===== src/rtl/reg_arb_pkg.sv =====
// Shared constants for the reg_file write-port arbiter and its scan timer.
// No logic; parameter defaults and requester index encoding only.
// Build option REG_ARB_FIXED_PRIO_EN is consumed by reg_port_arbiter.
package reg_arb_pkg;

    localparam int ADDR_W_DEF = 5;
    localparam int DATA_W_DEF = 32;
    localparam int SCAN_CNT_W = 32;

    localparam logic REQ0 = 1'b0;
    localparam logic REQ1 = 1'b1;

endpackage


===== src/rtl/reg_scan_timer.sv =====
// Steps the reg_file second read address once every SCAN_LIMIT+1 cycles.
// Latency: scan_addr and scan_tick are registered, updated on the terminal count edge.
// Backpressure: scan_hold freezes counter and address and suppresses the tick.
module reg_scan_timer
    import reg_arb_pkg::*;
#(
    parameter int          ADDR_W     = ADDR_W_DEF,
    parameter int unsigned SCAN_LIMIT = 50_000_000
) (
    input  logic              clk,
    input  logic              rst,
    input  logic              scan_hold,
    output logic [ADDR_W-1:0] scan_addr,
    output logic              scan_tick
);

    logic [SCAN_CNT_W-1:0] scan_cnt;

    always_ff @(posedge clk or posedge rst) begin
        if (rst) begin
            scan_cnt  <= '0;
            scan_addr <= '0;
            scan_tick <= 1'b0;
        end else if (scan_hold) begin
            scan_tick <= 1'b0;
        end else if (scan_cnt == SCAN_CNT_W'(SCAN_LIMIT)) begin
            // address wraps naturally at 2^ADDR_W
            scan_cnt  <= '0;
            scan_addr <= scan_addr + ADDR_W'(1);
            scan_tick <= 1'b1;
        end else begin
            scan_cnt  <= scan_cnt + SCAN_CNT_W'(1);
            scan_tick <= 1'b0;
        end
    end

endmodule


===== src/rtl/reg_port_arbiter.sv =====
// Round-robin arbiter sharing the reg_file write port between two requesters, plus raddr2 scan.
// Latency: one cycle from accepted request to registered wen/waddr/wdata.
// Backpressure: loser sees ready=0 and wins next cycle; REG_ARB_FIXED_PRIO_EN makes req0 always win.
module reg_port_arbiter
    import reg_arb_pkg::*;
#(
    parameter int          ADDR_W     = ADDR_W_DEF,
    parameter int          DATA_W     = DATA_W_DEF,
    parameter int unsigned SCAN_LIMIT = 50_000_000
) (
    input  logic              clk,
    input  logic              rst,
    input  logic              req0_valid,
    input  logic [ADDR_W-1:0] req0_addr,
    input  logic [DATA_W-1:0] req0_data,
    output logic              req0_ready,
    input  logic              req1_valid,
    input  logic [ADDR_W-1:0] req1_addr,
    input  logic [DATA_W-1:0] req1_data,
    output logic              req1_ready,
    output logic              wen,
    output logic [ADDR_W-1:0] waddr,
    output logic [DATA_W-1:0] wdata,
    input  logic              scan_hold,
    output logic [ADDR_W-1:0] scan_addr,
    output logic              scan_tick
);

    logic ptr;
    logic grant0;
    logic grant1;

    // Grants are masked by rst so nothing is accepted while reset is asserted.
    always_comb begin
        grant0 = !rst && req0_valid && (!req1_valid || (ptr == REQ0));
        grant1 = !rst && req1_valid && (!req0_valid || (ptr == REQ1));
    end

    assign req0_ready = grant0;
    assign req1_ready = grant1;

    always_ff @(posedge clk or posedge rst) begin
        if (rst) begin
            ptr   <= REQ0;
            wen   <= 1'b0;
            waddr <= '0;
            wdata <= '0;
        end else begin
            wen <= grant0 | grant1;
            if (grant0) begin
                waddr <= req0_addr;
                wdata <= req0_data;
            end else if (grant1) begin
                waddr <= req1_addr;
                wdata <= req1_data;
            end
`ifdef REG_ARB_FIXED_PRIO_EN
            ptr <= REQ0;
`else
            if (grant0) begin
                ptr <= REQ1;
            end else if (grant1) begin
                ptr <= REQ0;
            end
`endif
        end
    end

    reg_scan_timer #(
        .ADDR_W     (ADDR_W),
        .SCAN_LIMIT (SCAN_LIMIT)
    ) u_scan_timer (
        .clk       (clk),
        .rst       (rst),
        .scan_hold (scan_hold),
        .scan_addr (scan_addr),
        .scan_tick (scan_tick)
    );

endmodule


===== config.mk =====
export PLATFORM = ihp-sg13g2
export DESIGN_NAME = reg_port_arbiter
export DESIGN_NICKNAME = d
export VERILOG_FILES = /design/src/rtl/reg_arb_pkg.sv /design/src/rtl/reg_scan_timer.sv /design/src/rtl/reg_port_arbiter.sv
export SDC_FILE = /design/constraint.sdc
export NUM_CORES = 1
export LEC_CHECK = 0
export BUFFER_PORTS_ARGS = -buffer_cell sg13g2_buf_2
export CAP_MARGIN = 20
export CELL_PAD_IN_SITES_DETAIL_PLACEMENT = 1
export CELL_PAD_IN_SITES_GLOBAL_PLACEMENT = 2
export CORE_ASPECT_RATIO = 1.75
export CORE_MARGIN = 20
export CORE_UTILIZATION = 36
export DETAILED_ROUTE_END_ITERATION = 12
export GPL_TIMING_DRIVEN = 0
export HOLD_SLACK_MARGIN = 0.02
export PLACE_DENSITY_LB_ADDON = 0.1
export SLEW_MARGIN = 40
export SYNTH_ARGS = -nofsm -noshare
export SYNTH_HDL_FRONTEND = slang
export SYNTH_SLANG_ARGS = --single-unit
export TNS_END_PERCENT = 30

===== constraint.sdc =====
create_clock -name clk -period 3.41 [get_ports clk]
set_input_delay 0.341 -clock clk [delete_from_list [all_inputs] [get_ports clk]]
set_output_delay 0.341 -clock clk [all_outputs]
set_load 0.02 [all_outputs]

# Word level (Yosys, flattened, before mapping)
# Cells that the tools add are included.
[word_totals]
output_inout_bits = 46
input_bits = 79
regBits = 77
elab_cells = 33
[op_classes]
n_bitwise = 3
eq_ne = 1
add_sub_neg = 2
n_mux = 9
reduce_logical = 11
[ops]
columns = ["cell", "n"]
rows = [
  ["$mux 32", 3],
  ["$add 32x1->32 const B", 1],
  ["$eq 32x26->1 const B", 1],
  ["$mux 5", 2],
  ["$add 5x1->5 const B", 1],
  ["$logic_and 1x1->1", 4],
  ["$mux 1", 4],
  ["$logic_not 1->1", 3],
  ["$logic_or 1x1->1", 2],
  ["$not 1->1", 2],
  ["$reduce_and 2->1", 1],
  ["$reduce_bool 2->1", 1],
  ["$or 1x1->1", 1],
]

# Longest topological paths before layout
# Gate-level depths: netlist of run 1.
[logic_depth]
word_depth = 5
mapped_depth = 7
depth_no_buf = 5

# By module
# Synthesis of run 1 repeated with hierarchy kept, for this count alone.
[hier_totals]
cells_unflattened = 448
hier_area_um2 = 7720.2
[by_module_without_submodules]
columns = ["module", "seq_area_each_um2", "area_each_um2", "cells_each", "instances"]
rows = [
  ["reg_port_arbiter", 1910.6, 4358.2, 276, 1],
  ["reg_scan_timer", 1861.6, 3362.0, 172, 1],
]

# Worst setup path after synthesis of run 1
# Ideal clock, no wire load.
[synth_timing]
path_kind = "input to output"
from = "input rst"
to = "output req1_ready"
t_arrival_ps = 1919
n_path_buf = 0
path_stages = 3
setup_slack_ps = 1150
required_ps = 3069
path_cell_list = "inv_1 -> nand2_1 -> a21oi_1"
[synth_via]
elab_chain_len = 3
[synth_rtl]
columns = ["item", "line", "source"]
rows = [
  ["start, declared", "reg_port_arbiter.sv:12", "input logic rst,"],
  ["$logic_not 1->1 (no line)", "n/a", ""],
  ["$logic_and 1x1->1 (2 in series)", "reg_port_arbiter.sv:36", "grant1 = !rst && req1_valid && (!req0_valid || (ptr == REQ1));"],
  ["end, declared", "reg_port_arbiter.sv:20", "output logic req1_ready,"],
]
# No other way between the ends.

# Worst setup path in the final report of run 1
[layout_timing]
from = "register u_scan_timer.scan_cnt[27]"
to = "register u_scan_timer.scan_cnt[20]"
[layout_via]
elab_chain_len = 2
[layout_rtl]
columns = ["item", "line", "source"]
rows = [
  ["start, declared", "reg_scan_timer.sv:17", "logic [SCAN_CNT_W-1:0] scan_cnt;"],
  ["start signal, assigned", "reg_scan_timer.sv:32", "scan_cnt <= scan_cnt + SCAN_CNT_W'(1);"],
  ["$eq 32x26->1", "reg_scan_timer.sv:26", "end else if (scan_cnt == SCAN_CNT_W'(SCAN_LIMIT)) begin"],
  ["$mux 32", "reg_scan_timer.sv:26", ""],
]
# No other way between the ends.
# A chain may end at the register's enable or synchronous reset.

==> results of run 1 <==
[Yosys cell counts (all sizes together)]
library cell  instances
dfrbpq               77
nand2                48
a21oi                40
o21ai                40
nor2b                39
nor2                 22
xor2                 18
buf                  17
nand4                17
xnor2                17
nand3                 9
inv                   8
and2                  5
nor4                  5
and3                  4
nand2b                4
nor3                  3
and4                  2
or2                   2
or4                   2
a21o                  1
nand3b                1
[cell type report]
class	instances	area (um2)	share of cell area (%)
clock buffer	17	749	8.55
timing repair buffer	156	1360	15.5
sequential	77	3770	43.1
clock inverter	3	16.3	0.186
inverter	8	43.5	0.497
multi-input combinational	279	2700	30.8
buffer	17	125	1.43
[metal layers]
layer | up-vias | global-route usage [%] | part of all wire, %
Metal3 | 20 | 11.0 | 40
Metal1 | 1715 | - | -
Metal4 | 0 | 0 | 0.49
Metal5 | - | 0 | 0
Metal2 | 1491 | 20.8 | 59
[how the worst max path moves through the flow]
stage	startpoint	end	slack [ns]
floorplan	rst	req1_ready	1.15
global placement	rst	wdata[10]	0.47
detailed placement	rst	wdata[12]	1.43
CTS	u_scan_timer.scan_cnt[27]	u_scan_timer.scan_cnt[20]	1.55
global route	u_scan_timer.scan_cnt[27]	u_scan_timer.scan_cnt[20]	1.38
finish	u_scan_timer.scan_cnt[27]	u_scan_timer.scan_cnt[20]	1.60
[flip-flops by register name, indices dropped and copies added, names as in the netlist]
name	cells
u_scan_timer.scan_cnt	32
wdata	32
u_scan_timer.scan_addr	5
waddr	5
ptr	1
u_scan_timer.scan_tick	1
wen	1
[metrics by stage]
step / instances / utilization [%] / setup WS, ns / total power [mW] / hold slack, ns
floorplan: 381 / - / 1.15 / 1.52 / 0.254
global placement: 505 / 43.7 / 0.472 / 1.65 / 0.269
detailed placement: 537 / 45.0 / 1.43 / 1.66 / 0.268
CTS: 557 / 49.3 / 1.55 / 2.67 / 0.228
global route: 557 / 49.3 / 1.38 / 2.73 / 0.229
finish: 557 / 49.3 / 1.60 / 2.64 / 0.235
[kinds of logic (layout without fill, tap and decap cells)]
kind of cell	after synthesis	after routing	synth area share, %
xor gates and xnor gates	35	35	7.65
DFF	77	77	56.8
and+or+nand+nor	163	163	21.8
AOI/OAI and AO/OA	81	81	11.1
buffers and inverters	25	201	2.54
[report_power, final]
part | switching, mW | internal [mW]
combinational | 0.146 | 0.113
clock | 0.296 | 0.703
sequential | 0.0457 | 1.34
==> run_summary.xml, run 1 <==
<?xml version="1.0" encoding="UTF-8"?>
<metrics>
  <group name="clocking">
    <metric name="clk_transition_reported_paths" unit="ns">0.03</metric>
    <metric name="cts.htree.levels" unit="">4</metric>
    <metric name="clock_path_buffers" unit="">2</metric>
    <metric name="clock_sinks" unit="">77</metric>
    <metric name="tritoncts" unit="">built</metric>
    <metric name="clk-insertion-delay-late" unit="ns">0.30</metric>
    <metric name="postCtsSetupRepairBufs" unit="">0</metric>
    <metric name="numCtsBuffers" unit="">17</metric>
    <metric name="cts-hold-fix-buffers" unit="">0</metric>
    <metric name="root_buffer" unit="">buf_8</metric>
    <metric name="cts_resized" unit="">0</metric>
  </group>
  <group name="setup_path">
    <metric name="cp_slowest_cell" unit="">nor3_1</metric>
    <metric name="timing.rr.end" unit="">u_scan_timer.scan_cnt[20]</metric>
    <metric name="timing_worst_setup_path_type" unit="">reg -&gt; reg</metric>
    <metric name="setup.reg_to_reg.worst_slack" unit="ns">1.60</metric>
    <metric name="crit_path_max_delay_family" unit="">simple AND/OR/NAND/NOR gates</metric>
    <metric name="critical-path-max-stage-delay" unit="ns">0.39</metric>
    <metric name="start_kind" unit="">register</metric>
    <metric name="worstReg2RegStart" unit="">u_scan_timer.scan_cnt[27]</metric>
    <metric name="wp_data_arrival" unit="ns">1.98</metric>
    <metric name="worst-endpoint-required" unit="ns">3.58</metric>
    <metric name="worst-path-max-fanout" unit="">8</metric>
    <metric name="timing.critical_path.cells" unit="">or4_1, nor4_1, nand3_1, nor3_1, buf_2, buf_1, nor2_1</metric>
    <metric name="cp_num_buf_inv" unit="">2</metric>
    <metric name="crit_path_end_kind" unit="">register</metric>
    <metric name="timing.critical_path.depth" unit="">7</metric>
    <metric name="r2r_cells" unit="">7</metric>
  </group>
  <group name="grt">
    <metric name="aggregate_global_routing_overflow" unit="">0</metric>
    <metric name="initial_antenna_violation_count" unit="">0</metric>
    <metric name="grt_pass1_vias" unit="">3432</metric>
    <metric name="grt_max_degree" unit="">17</metric>
    <metric name="gr-usage-all-layers" unit="%">7.70</metric>
    <metric name="global_route_wire_length_before_repair" unit="um">25400</metric>
  </group>
  <group name="synth">
    <metric name="yosysTopAreaCell" unit="">dfrbpq_1</metric>
    <metric name="post_synth_num_cell_types" unit="">25</metric>
    <metric name="yosys_warnings" unit="">1</metric>
    <metric name="synth_top_area_share" unit="%">56.8</metric>
    <metric name="ys_seq_elements" unit="">77</metric>
    <metric name="avgSynthCellArea" unit="um2">17.4</metric>
    <metric name="postSynthNetCount" unit="">460</metric>
    <metric name="syn-instance-count" unit="">381</metric>
    <metric name="yosysSeqAreaShare" unit="%">56.8</metric>
    <metric name="mappedNetlistArea" unit="mm2">0.00664</metric>
    <metric name="yosys-top-cells-area" unit="">dfrbpq_1 57%, a21oi_1 5.5%, o21ai_1 5.5%</metric>
  </group>
  <group name="floorplan">
    <metric name="taps" unit="">0</metric>
    <metric name="die_area" unit="mm2">0.0313</metric>
    <metric name="initial_core_util" unit="%">37.3</metric>
    <metric name="die_w" unit="um">143</metric>
    <metric name="core-area" unit="mm2">0.0178</metric>
    <metric name="floorplan.die.height" unit="um">220</metric>
    <metric name="placementRows" unit="">46</metric>
    <metric name="design.portCount" unit="">125</metric>
  </group>
  <group name="drt">
    <metric name="drt.antenna.violating_nets" unit="">0</metric>
    <metric name="drt_first_pass_iters" unit="">4</metric>
    <metric name="drt_first_iter_violations" unit="">124</metric>
    <metric name="drc" unit="">0</metric>
    <metric name="route.metal4.wl" unit="um">83</metric>
    <metric name="postRouteWirelength" unit="um">16900</metric>
    <metric name="wire_per_inst" unit="um">30.3</metric>
    <metric name="routed_via_density" unit="">5.79</metric>
    <metric name="wl_metal2" unit="um">10000</metric>
    <metric name="vias" unit="">3226</metric>
    <metric name="total_metal3_wirelength_after_detailed_routing" unit="um">6790</metric>
  </group>
  <group name="timing">
    <metric name="number_of_endpoints_with_negative_hold_slack_in_the_final_report" unit="">0</metric>
    <metric name="timing.setup.tns" unit="ns">0</metric>
    <metric name="timing_max_transition_violations_final" unit="">0</metric>
    <metric name="grt_setup_unrepaired" unit="">no</metric>
    <metric name="max_freq" unit="MHz">552</metric>
    <metric name="worst_clock_skew" unit="ns">0.00792</metric>
    <metric name="final-setup-viol-count" unit="">0</metric>
    <metric name="final.min_clock_period" unit="ns">1.81</metric>
    <metric name="finalCritPeriodShare" unit="%">53.2</metric>
    <metric name="fanout_violations" unit="">1</metric>
    <metric name="max-slew-margin-rel" unit="%">83.3</metric>
    <metric name="tightest_slew" unit="ns">0.418</metric>
  </group>
  <group name="hold_path">
    <metric name="hp-start" unit="">scan_hold</metric>
    <metric name="holdPathEnd" unit="">u_scan_timer.scan_tick</metric>
    <metric name="hold_class" unit="">in -&gt; reg</metric>
    <metric name="number_of_cells_on_the_worst_hold_path" unit="">2</metric>
  </group>
  <group name="cells_and_area">
    <metric name="finish.net_count" unit="">635</metric>
    <metric name="finalInstanceArea" unit="mm2">0.00876</metric>
    <metric name="mostFrequentLayoutCells" unit="">125 x buf_2, 77 x dfrbpq_1, 48 x nand2_1, 48 x buf_1</metric>
    <metric name="final_common_cell" unit="">buf_2</metric>
    <metric name="antenna-diode-count" unit="">0</metric>
    <metric name="drive_above_1_share" unit="%">25.9</metric>
    <metric name="num-fill-cells" unit="">1222</metric>
    <metric name="area_growth_syn_to_layout" unit="%">32.0</metric>
  </group>
  <group name="outcome">
    <metric name="failed_checks" unit="">fanout limit</metric>
    <metric name="result_of_the_run" unit="">finished, violations left</metric>
  </group>
  <group name="placed_design">
    <metric name="gp_routability_congestion" unit="">0.583</metric>
    <metric name="place.detailed.hpwl" unit="um">14000</metric>
    <metric name="io_buffers" unit="">124</metric>
    <metric name="place_area" unit="mm2">0.00799</metric>
  </group>
  <group name="power">
    <metric name="p_leak" unit="nW">568</metric>
    <metric name="cellPowerDensity" unit="mW/mm2">302</metric>
    <metric name="worst_ir_drop_vdd" unit="V">0.00225</metric>
  </group>
  <group name="job">
    <metric name="timing.max_cap.violations" unit="">0</metric>
  </group>
</metrics>
Power figures use the tool's default switching activity.
==> inputs of run 2 (changes only) <==
Settings changed: CORE_UTILIZATION 36 to 33.
Clock period 3.41 ns to 1.8 ns, I/O delays scaled along.
==> run 2 against run 1 <==
Against the previous run:
- the run still ends with fanout limit unresolved
- setup slack lost 1.4 ns
- flip-flop and latch count is the same
- clock power increased by 88%
- first-iteration DRC count is 0.81% lower
- via count is 0.34% lower
- critical path depth stayed put
- critical path type unchanged
- core utilization is 4.1 points lower
- fmax is 12% higher
- die area up 7.0%
- non-clock buffer count did not move
- wire length increased by 3.5%
- largest cell class unchanged
- clock-buffer cell count stayed put
==> run_summary.xml, run 2 (synthesis gave the netlist of run 1 again) <==
<?xml version="1.0" encoding="UTF-8"?>
<metrics>
  <group name="floorplan">
    <metric name="core-area" unit="mm2">0.0194</metric>
    <metric name="die_w" unit="um">147</metric>
    <metric name="floorplan.die.height" unit="um">228</metric>
    <metric name="initial_core_util" unit="%">34.2</metric>
    <metric name="taps" unit="">0</metric>
    <metric name="design.portCount" unit="">125</metric>
    <metric name="die_area" unit="mm2">0.0335</metric>
    <metric name="placementRows" unit="">48</metric>
  </group>
  <group name="clocking">
    <metric name="root_buffer" unit="">buf_8</metric>
    <metric name="clk_transition_reported_paths" unit="ns">0.03</metric>
    <metric name="tritoncts" unit="">built</metric>
    <metric name="clock_path_buffers" unit="">2</metric>
    <metric name="cts-hold-fix-buffers" unit="">0</metric>
    <metric name="numCtsBuffers" unit="">17</metric>
    <metric name="cts.htree.levels" unit="">4</metric>
    <metric name="clk-insertion-delay-late" unit="ns">0.30</metric>
    <metric name="clock_sinks" unit="">77</metric>
  </group>
  <group name="grt">
    <metric name="initial_antenna_violation_count" unit="">0</metric>
    <metric name="gr-usage-all-layers" unit="%">7.35</metric>
    <metric name="aggregate_global_routing_overflow" unit="">0</metric>
    <metric name="global_route_wire_length_before_repair" unit="um">26000</metric>
    <metric name="grt_max_degree" unit="">17</metric>
    <metric name="grt_pass1_vias" unit="">3525</metric>
  </group>
  <group name="setup_path">
    <metric name="setup.reg_to_reg.worst_slack" unit="ns">0.18</metric>
    <metric name="worst-path-max-fanout" unit="">8</metric>
    <metric name="worst-endpoint-required" unit="ns">1.97</metric>
    <metric name="timing_worst_setup_path_type" unit="">reg -&gt; reg</metric>
    <metric name="endpoint" unit="">u_scan_timer.scan_cnt[7]</metric>
    <metric name="timing.critical_path.cells" unit="">or4_1, nor4_1, nand3_1, nor3_2, buf_2, buf_1, nor2_1</metric>
    <metric name="worstSetupStartpoint" unit="">u_scan_timer.scan_cnt[3]</metric>
    <metric name="timing.rr.end" unit="">u_scan_timer.scan_cnt[7]</metric>
    <metric name="worstReg2RegStart" unit="">u_scan_timer.scan_cnt[3]</metric>
    <metric name="wp_data_arrival" unit="ns">1.79</metric>
    <metric name="crit_path_end_kind" unit="">register</metric>
    <metric name="start_kind" unit="">register</metric>
    <metric name="cp_slowest_cell" unit="">nor4_1</metric>
    <metric name="critical-path-max-stage-delay" unit="ns">0.24</metric>
    <metric name="r2r_cells" unit="">7</metric>
  </group>
  <group name="timing">
    <metric name="final.min_clock_period" unit="ns">1.62</metric>
    <metric name="max-slew-margin-rel" unit="%">85.7</metric>
    <metric name="grt_setup_unrepaired" unit="">no</metric>
    <metric name="finalWorstSetupSlack" unit="ns">0.183</metric>
    <metric name="finalCritPeriodShare" unit="%">89.8</metric>
    <metric name="worst_clock_skew" unit="ns">0.00642</metric>
    <metric name="timing_max_transition_violations_final" unit="">0</metric>
    <metric name="number_of_endpoints_with_negative_hold_slack_in_the_final_report" unit="">0</metric>
    <metric name="timing.setup.tns" unit="ns">0</metric>
    <metric name="max_freq" unit="MHz">619</metric>
    <metric name="tightest_slew" unit="ns">0.358</metric>
    <metric name="fanout_violations" unit="">1</metric>
    <metric name="final-setup-viol-count" unit="">0</metric>
  </group>
  <group name="power">
    <metric name="power_switching" unit="mW">0.920</metric>
    <metric name="comb_power_share" unit="%">9.8</metric>
    <metric name="p_seq_share" unit="%">52.5</metric>
    <metric name="worst_ir_drop_vdd" unit="V">0.00417</metric>
    <metric name="cellPowerDensity" unit="mW/mm2">571</metric>
    <metric name="sum_of_internal_switching_and_leakage_power" unit="mW">5.00</metric>
    <metric name="intPower" unit="mW">4.08</metric>
    <metric name="netSwitchingFraction" unit="%">18.4</metric>
    <metric name="p_leak" unit="nW">671</metric>
    <metric name="power.share.clock" unit="%">37.7</metric>
  </group>
  <group name="drt">
    <metric name="postRouteWirelength" unit="um">17500</metric>
    <metric name="drt_first_iter_violations" unit="">123</metric>
    <metric name="wire_per_inst" unit="um">31.4</metric>
    <metric name="drt.antenna.violating_nets" unit="">0</metric>
    <metric name="drc" unit="">0</metric>
    <metric name="drt_first_pass_iters" unit="">4</metric>
    <metric name="routed_via_density" unit="">5.77</metric>
    <metric name="vias" unit="">3215</metric>
  </group>
  <group name="placed_design">
    <metric name="dp.cells" unit="">536</metric>
    <metric name="io_buffers" unit="">124</metric>
    <metric name="gp_routability_congestion" unit="">0.585</metric>
    <metric name="place_area" unit="mm2">0.00799</metric>
    <metric name="place.detailed.hpwl" unit="um">14500</metric>
    <metric name="place_worst_setup_slack" unit="ns">-0.157</metric>
  </group>
  <group name="cells_and_area">
    <metric name="biggestRegsByFlops" unit="">u_scan_timer.scan_cnt x32, wdata x32</metric>
    <metric name="finalInstanceArea" unit="mm2">0.00877</metric>
    <metric name="final_cells" unit="">557</metric>
    <metric name="drive_above_1_share" unit="%">26.2</metric>
    <metric name="area_growth_syn_to_layout" unit="%">32.1</metric>
    <metric name="antenna-diode-count" unit="">0</metric>
    <metric name="final_common_cell" unit="">buf_2</metric>
    <metric name="mostFrequentLayoutCells" unit="">125 x buf_2, 77 x dfrbpq_1, 48 x nand2_1, 48 x buf_1</metric>
    <metric name="finish.net_count" unit="">635</metric>
  </group>
  <group name="job">
    <metric name="timing.max_cap.violations" unit="">0</metric>
  </group>
  <group name="hold_path">
    <metric name="hp-start" unit="">scan_hold</metric>
    <metric name="hold_class" unit="">in -&gt; reg</metric>
  </group>
  <group name="outcome">
    <metric name="result_of_the_run" unit="">finished, violations left</metric>
    <metric name="failed_checks" unit="">fanout limit</metric>
  </group>
</metrics>
[run 2: worst min-delay path by stage]
| stage | slack (ns) | cells after the start | to |
|---|---|---|---|
| CTS | 0.06 | 2 | u_scan_timer.scan_tick |
| detailed placement | 0.28 | 1 | u_scan_timer.scan_cnt[31] |
| finish | 0.08 | 2 | u_scan_timer.scan_tick |
| floorplan | 0.24 | 1 | u_scan_timer.scan_tick |
| global placement | 0.27 | 2 | wdata[24] |
| global route | 0.05 | 2 | u_scan_timer.scan_tick |
[run 2: worst max-delay path: cells and delay by family (launching register included)]
| kind | cells | cell delay (ns) |
|---|---|---|
| and+or+nand+nor | 5 | 0.93 |
| buffers and inverters | 2 | 0.35 |
| DFF | 1 | 0.21 |
[run 2: timing repair]
| action | in CTS | in global routing |
|---|---|---|
| resized for setup | 1 | 0 |
| endpoints found under the setup margin | 7 | 8 |
| pin swaps | 0 | 1 |
| setup buffers | 0 | 1 |
[run 2: cell type report]
cell class                      count  area (um2)
Fill cell                        1345       10700
Sequential cell                    77        3770
Multi-Input combinational cell    279        2700
Timing Repair Buffer              156        1360
Clock buffer                       17         749
Buffer                             17         125
Inverter                            8        45.4
Clock inverter                      3        16.3
[run 2: power by group through the flow]
stage | Clock [mW] | Sequential (mW) | Combinational [mW]
3_5_place_dp | 0 | 2.64 | 0.505
3_3_place_gp | 0 | 2.64 | 0.471
4_1_cts | 1.92 | 2.63 | 0.506
2_1_floorplan | 0 | 2.69 | 0.194
5_1_grt | 2.00 | 2.65 | 0.548
6_report | 1.88 | 2.63 | 0.492
[run 2: through the flow]
stage | util (%) | hold slack [ns]
after floorplan | - | 0.239
after global placement | 40.0 | 0.270
after detailed placement | 41.1 | 0.276
after CTS | 45.1 | 0.0570
after global routing | 45.2 | 0.0487
final | 45.2 | 0.0753
[run 2: routing by layer]
layer | wire length, um | GRT usage, %
Metal2 | 9980 | 19.3
Metal3 | 7480 | 11.1
Metal4 | 26 | 0
Metal5 | 0 | 0
==> inputs of run 3 (changes only) <==
Settings changed: MAX_ROUTING_LAYER set to Metal4, RECOVER_POWER set to 50.
==> run 3 against run 2 <==
Against the previous run:
- fmax shrank 1.1%
- the run still ends with fanout limit unresolved
- cell area shrank 0.83%
- critical path type unchanged
- combinational power shrank 4.5%
- hold slack lost 0.0015 ns
- clock skew is essentially flat
- core utilization shrank 0.37 points
- clock-buffer cell count is the same
==> run_summary.xml, run 3 (synthesis gave the netlist of run 1 again) <==
<?xml version="1.0" encoding="UTF-8"?>
<metrics>
  <group name="floorplan">
    <metric name="design.portCount" unit="">125</metric>
    <metric name="taps" unit="">0</metric>
    <metric name="die_w" unit="um">147</metric>
    <metric name="die_area" unit="mm2">0.0335</metric>
    <metric name="placementRows" unit="">48</metric>
    <metric name="floorplan.die.height" unit="um">228</metric>
    <metric name="core-area" unit="mm2">0.0194</metric>
    <metric name="initial_core_util" unit="%">34.2</metric>
  </group>
  <group name="timing">
    <metric name="number_of_endpoints_with_negative_hold_slack_in_the_final_report" unit="">0</metric>
    <metric name="worst_clock_skew" unit="ns">0.00681</metric>
    <metric name="tightest_slew" unit="ns">0.337</metric>
    <metric name="fanout_violations" unit="">1</metric>
    <metric name="final.min_clock_period" unit="ns">1.63</metric>
    <metric name="finalCritPeriodShare" unit="%">90.8</metric>
    <metric name="max-slew-margin-rel" unit="%">86.6</metric>
    <metric name="max_freq" unit="MHz">612</metric>
    <metric name="timing.setup.tns" unit="ns">0</metric>
    <metric name="grt_setup_unrepaired" unit="">no</metric>
    <metric name="final-setup-viol-count" unit="">0</metric>
    <metric name="timing_max_transition_violations_final" unit="">0</metric>
  </group>
  <group name="setup_path">
    <metric name="worst-path-max-fanout" unit="">8</metric>
    <metric name="setup.reg_to_reg.worst_slack" unit="ns">0.17</metric>
    <metric name="timing.rr.end" unit="">u_scan_timer.scan_cnt[7]</metric>
    <metric name="r2r_cells" unit="">7</metric>
    <metric name="timing_worst_setup_path_type" unit="">reg -&gt; reg</metric>
    <metric name="worstReg2RegStart" unit="">u_scan_timer.scan_cnt[3]</metric>
    <metric name="crit_path_end_kind" unit="">register</metric>
    <metric name="wp_data_arrival" unit="ns">1.80</metric>
    <metric name="start_kind" unit="">register</metric>
    <metric name="worst-endpoint-required" unit="ns">1.97</metric>
  </group>
  <group name="drt">
    <metric name="drc" unit="">0</metric>
    <metric name="drt_first_iter_violations" unit="">141</metric>
    <metric name="wire_per_inst" unit="um">31.4</metric>
    <metric name="drt_first_pass_iters" unit="">4</metric>
    <metric name="vias" unit="">3251</metric>
    <metric name="routed_via_density" unit="">5.84</metric>
    <metric name="postRouteWirelength" unit="um">17500</metric>
    <metric name="drt.antenna.violating_nets" unit="">0</metric>
  </group>
  <group name="grt">
    <metric name="grt_util_metal4" unit="%">0</metric>
    <metric name="initial_antenna_violation_count" unit="">0</metric>
    <metric name="grt.metal2_usage" unit="%">19.5</metric>
    <metric name="global_route_wire_length_before_repair" unit="um">26100</metric>
    <metric name="grt_pass1_vias" unit="">3539</metric>
    <metric name="grt_busiest_layer" unit="">Metal2</metric>
    <metric name="aggregate_global_routing_overflow" unit="">0</metric>
    <metric name="grt_max_degree" unit="">17</metric>
    <metric name="gr-usage-all-layers" unit="%">10.2</metric>
    <metric name="metal3_usage" unit="%">11.0</metric>
  </group>
  <group name="power">
    <metric name="worst_ir_drop_vdd" unit="V">0.00405</metric>
    <metric name="cellPowerDensity" unit="mW/mm2">573</metric>
    <metric name="p_leak" unit="nW">673</metric>
  </group>
  <group name="cells_and_area">
    <metric name="drive_above_1_share" unit="%">19.0</metric>
    <metric name="area_growth_syn_to_layout" unit="%">31.0</metric>
    <metric name="finish.net_count" unit="">635</metric>
    <metric name="utilization" unit="%">44.8</metric>
    <metric name="antenna-diode-count" unit="">0</metric>
    <metric name="final_common_cell" unit="">buf_1</metric>
    <metric name="mostFrequentLayoutCells" unit="">88 x buf_1, 85 x buf_2, 77 x dfrbpq_1</metric>
    <metric name="biggestRegsByFlops" unit="">u_scan_timer.scan_cnt x32, wdata x32</metric>
  </group>
  <group name="clocking">
    <metric name="clock_sinks" unit="">77</metric>
    <metric name="clk_transition_reported_paths" unit="ns">0.03</metric>
    <metric name="clock_path_buffers" unit="">2</metric>
    <metric name="clk-insertion-delay-late" unit="ns">0.30</metric>
    <metric name="cts-hold-fix-buffers" unit="">0</metric>
    <metric name="tritoncts" unit="">built</metric>
    <metric name="cts.htree.levels" unit="">4</metric>
    <metric name="numCtsBuffers" unit="">17</metric>
    <metric name="root_buffer" unit="">buf_8</metric>
  </group>
  <group name="outcome">
    <metric name="failed_checks" unit="">fanout limit</metric>
    <metric name="result_of_the_run" unit="">finished, violations left</metric>
  </group>
  <group name="hold_path">
    <metric name="number_of_cells_on_the_worst_hold_path" unit="">2</metric>
    <metric name="hp-start" unit="">scan_hold</metric>
    <metric name="hold_class" unit="">in -&gt; reg</metric>
    <metric name="holdPathEnd" unit="">u_scan_timer.scan_tick</metric>
  </group>
  <group name="job">
    <metric name="timing.max_cap.violations" unit="">0</metric>
  </group>
  <group name="placed_design">
    <metric name="io_buffers" unit="">124</metric>
    <metric name="gp_routability_congestion" unit="">0.737</metric>
    <metric name="place.detailed.hpwl" unit="um">14500</metric>
  </group>
</metrics>
## run 3: cell types whose count changed in the layout (fill, tap and decap cells not counted)
cell,delta
buf_2,-40
buf_1,+40
## run 3: layout make-up
class	instances	area (um2)
Fill cell	1350	10700
Sequential cell	77	3770
Multi-Input combinational cell	279	2700
Timing Repair Buffer	156	1280
Clock buffer	17	749
Buffer	17	125
Inverter	8	45.4
Clock inverter	3	16.3
## run 3: layer usage
layer | vias to the layer above | wire [um]
Metal1 | 1717 | -
Metal2 | 1506 | 9790
Metal3 | 28 | 7470
Metal4 | 0 | 210
Metal5 | - | 0
## run 3: what timing repair did
item | 4_1_cts | 5_1_grt
pin swaps | 0 | 1
endpoints found under the setup margin | 7 | 8
resized for setup | 1 | 0
gates cloned | 0 | 0
setup buffers | 0 | 1
## run 3: worst max-delay path by stage
stage,cells after the start,start,endpoint,slack (ns)
floorplan,5,rst,wdata[10],0.34
global placement,6,rst,wdata[14],-0.20
detailed placement,11,rst,wdata[14],-0.16
CTS,7,u_scan_timer.scan_cnt[3],u_scan_timer.scan_cnt[7],0.1
global route,12,rst,wdata[19],0.02
finish,7,u_scan_timer.scan_cnt[3],u_scan_timer.scan_cnt[7],0.17
## run 3: worst max-delay path, stage by stage, from the launching register on
cell and delay, ns:
dfrbpq_1 0.21, or4_1 0.22, nor4_1 0.24, nand3_1 0.17
nor3_2 0.23, buf_2 0.15, buf_1 0.20, nor2_1 0.09
## run 3: report_power, final
group | switching, mW | internal, mW
Sequential | 0.0887 | 2.54
Combinational | 0.279 | 0.191
Clock | 0.551 | 1.33
Total | 0.919 | 4.06
## run 3: through the flow
stage / setup WS (ns) / hold WS [ns] / power (mW) / instance area [um2] / cells
final: 0.165 / 0.0738 / 4.98 / 8700 / 557
after global routing: 0.0165 / 0.0412 / 5.17 / 8700 / 557
after CTS: 0.0997 / 0.0570 / 5.05 / 8760 / 556
after detailed placement: -0.157 / 0.276 / 3.15 / 7990 / 536
after global placement: -0.203 / 0.270 / 3.11 / 7760 / 505
after floorplan: 0.343 / 0.239 / 2.88 / 6640 / 381
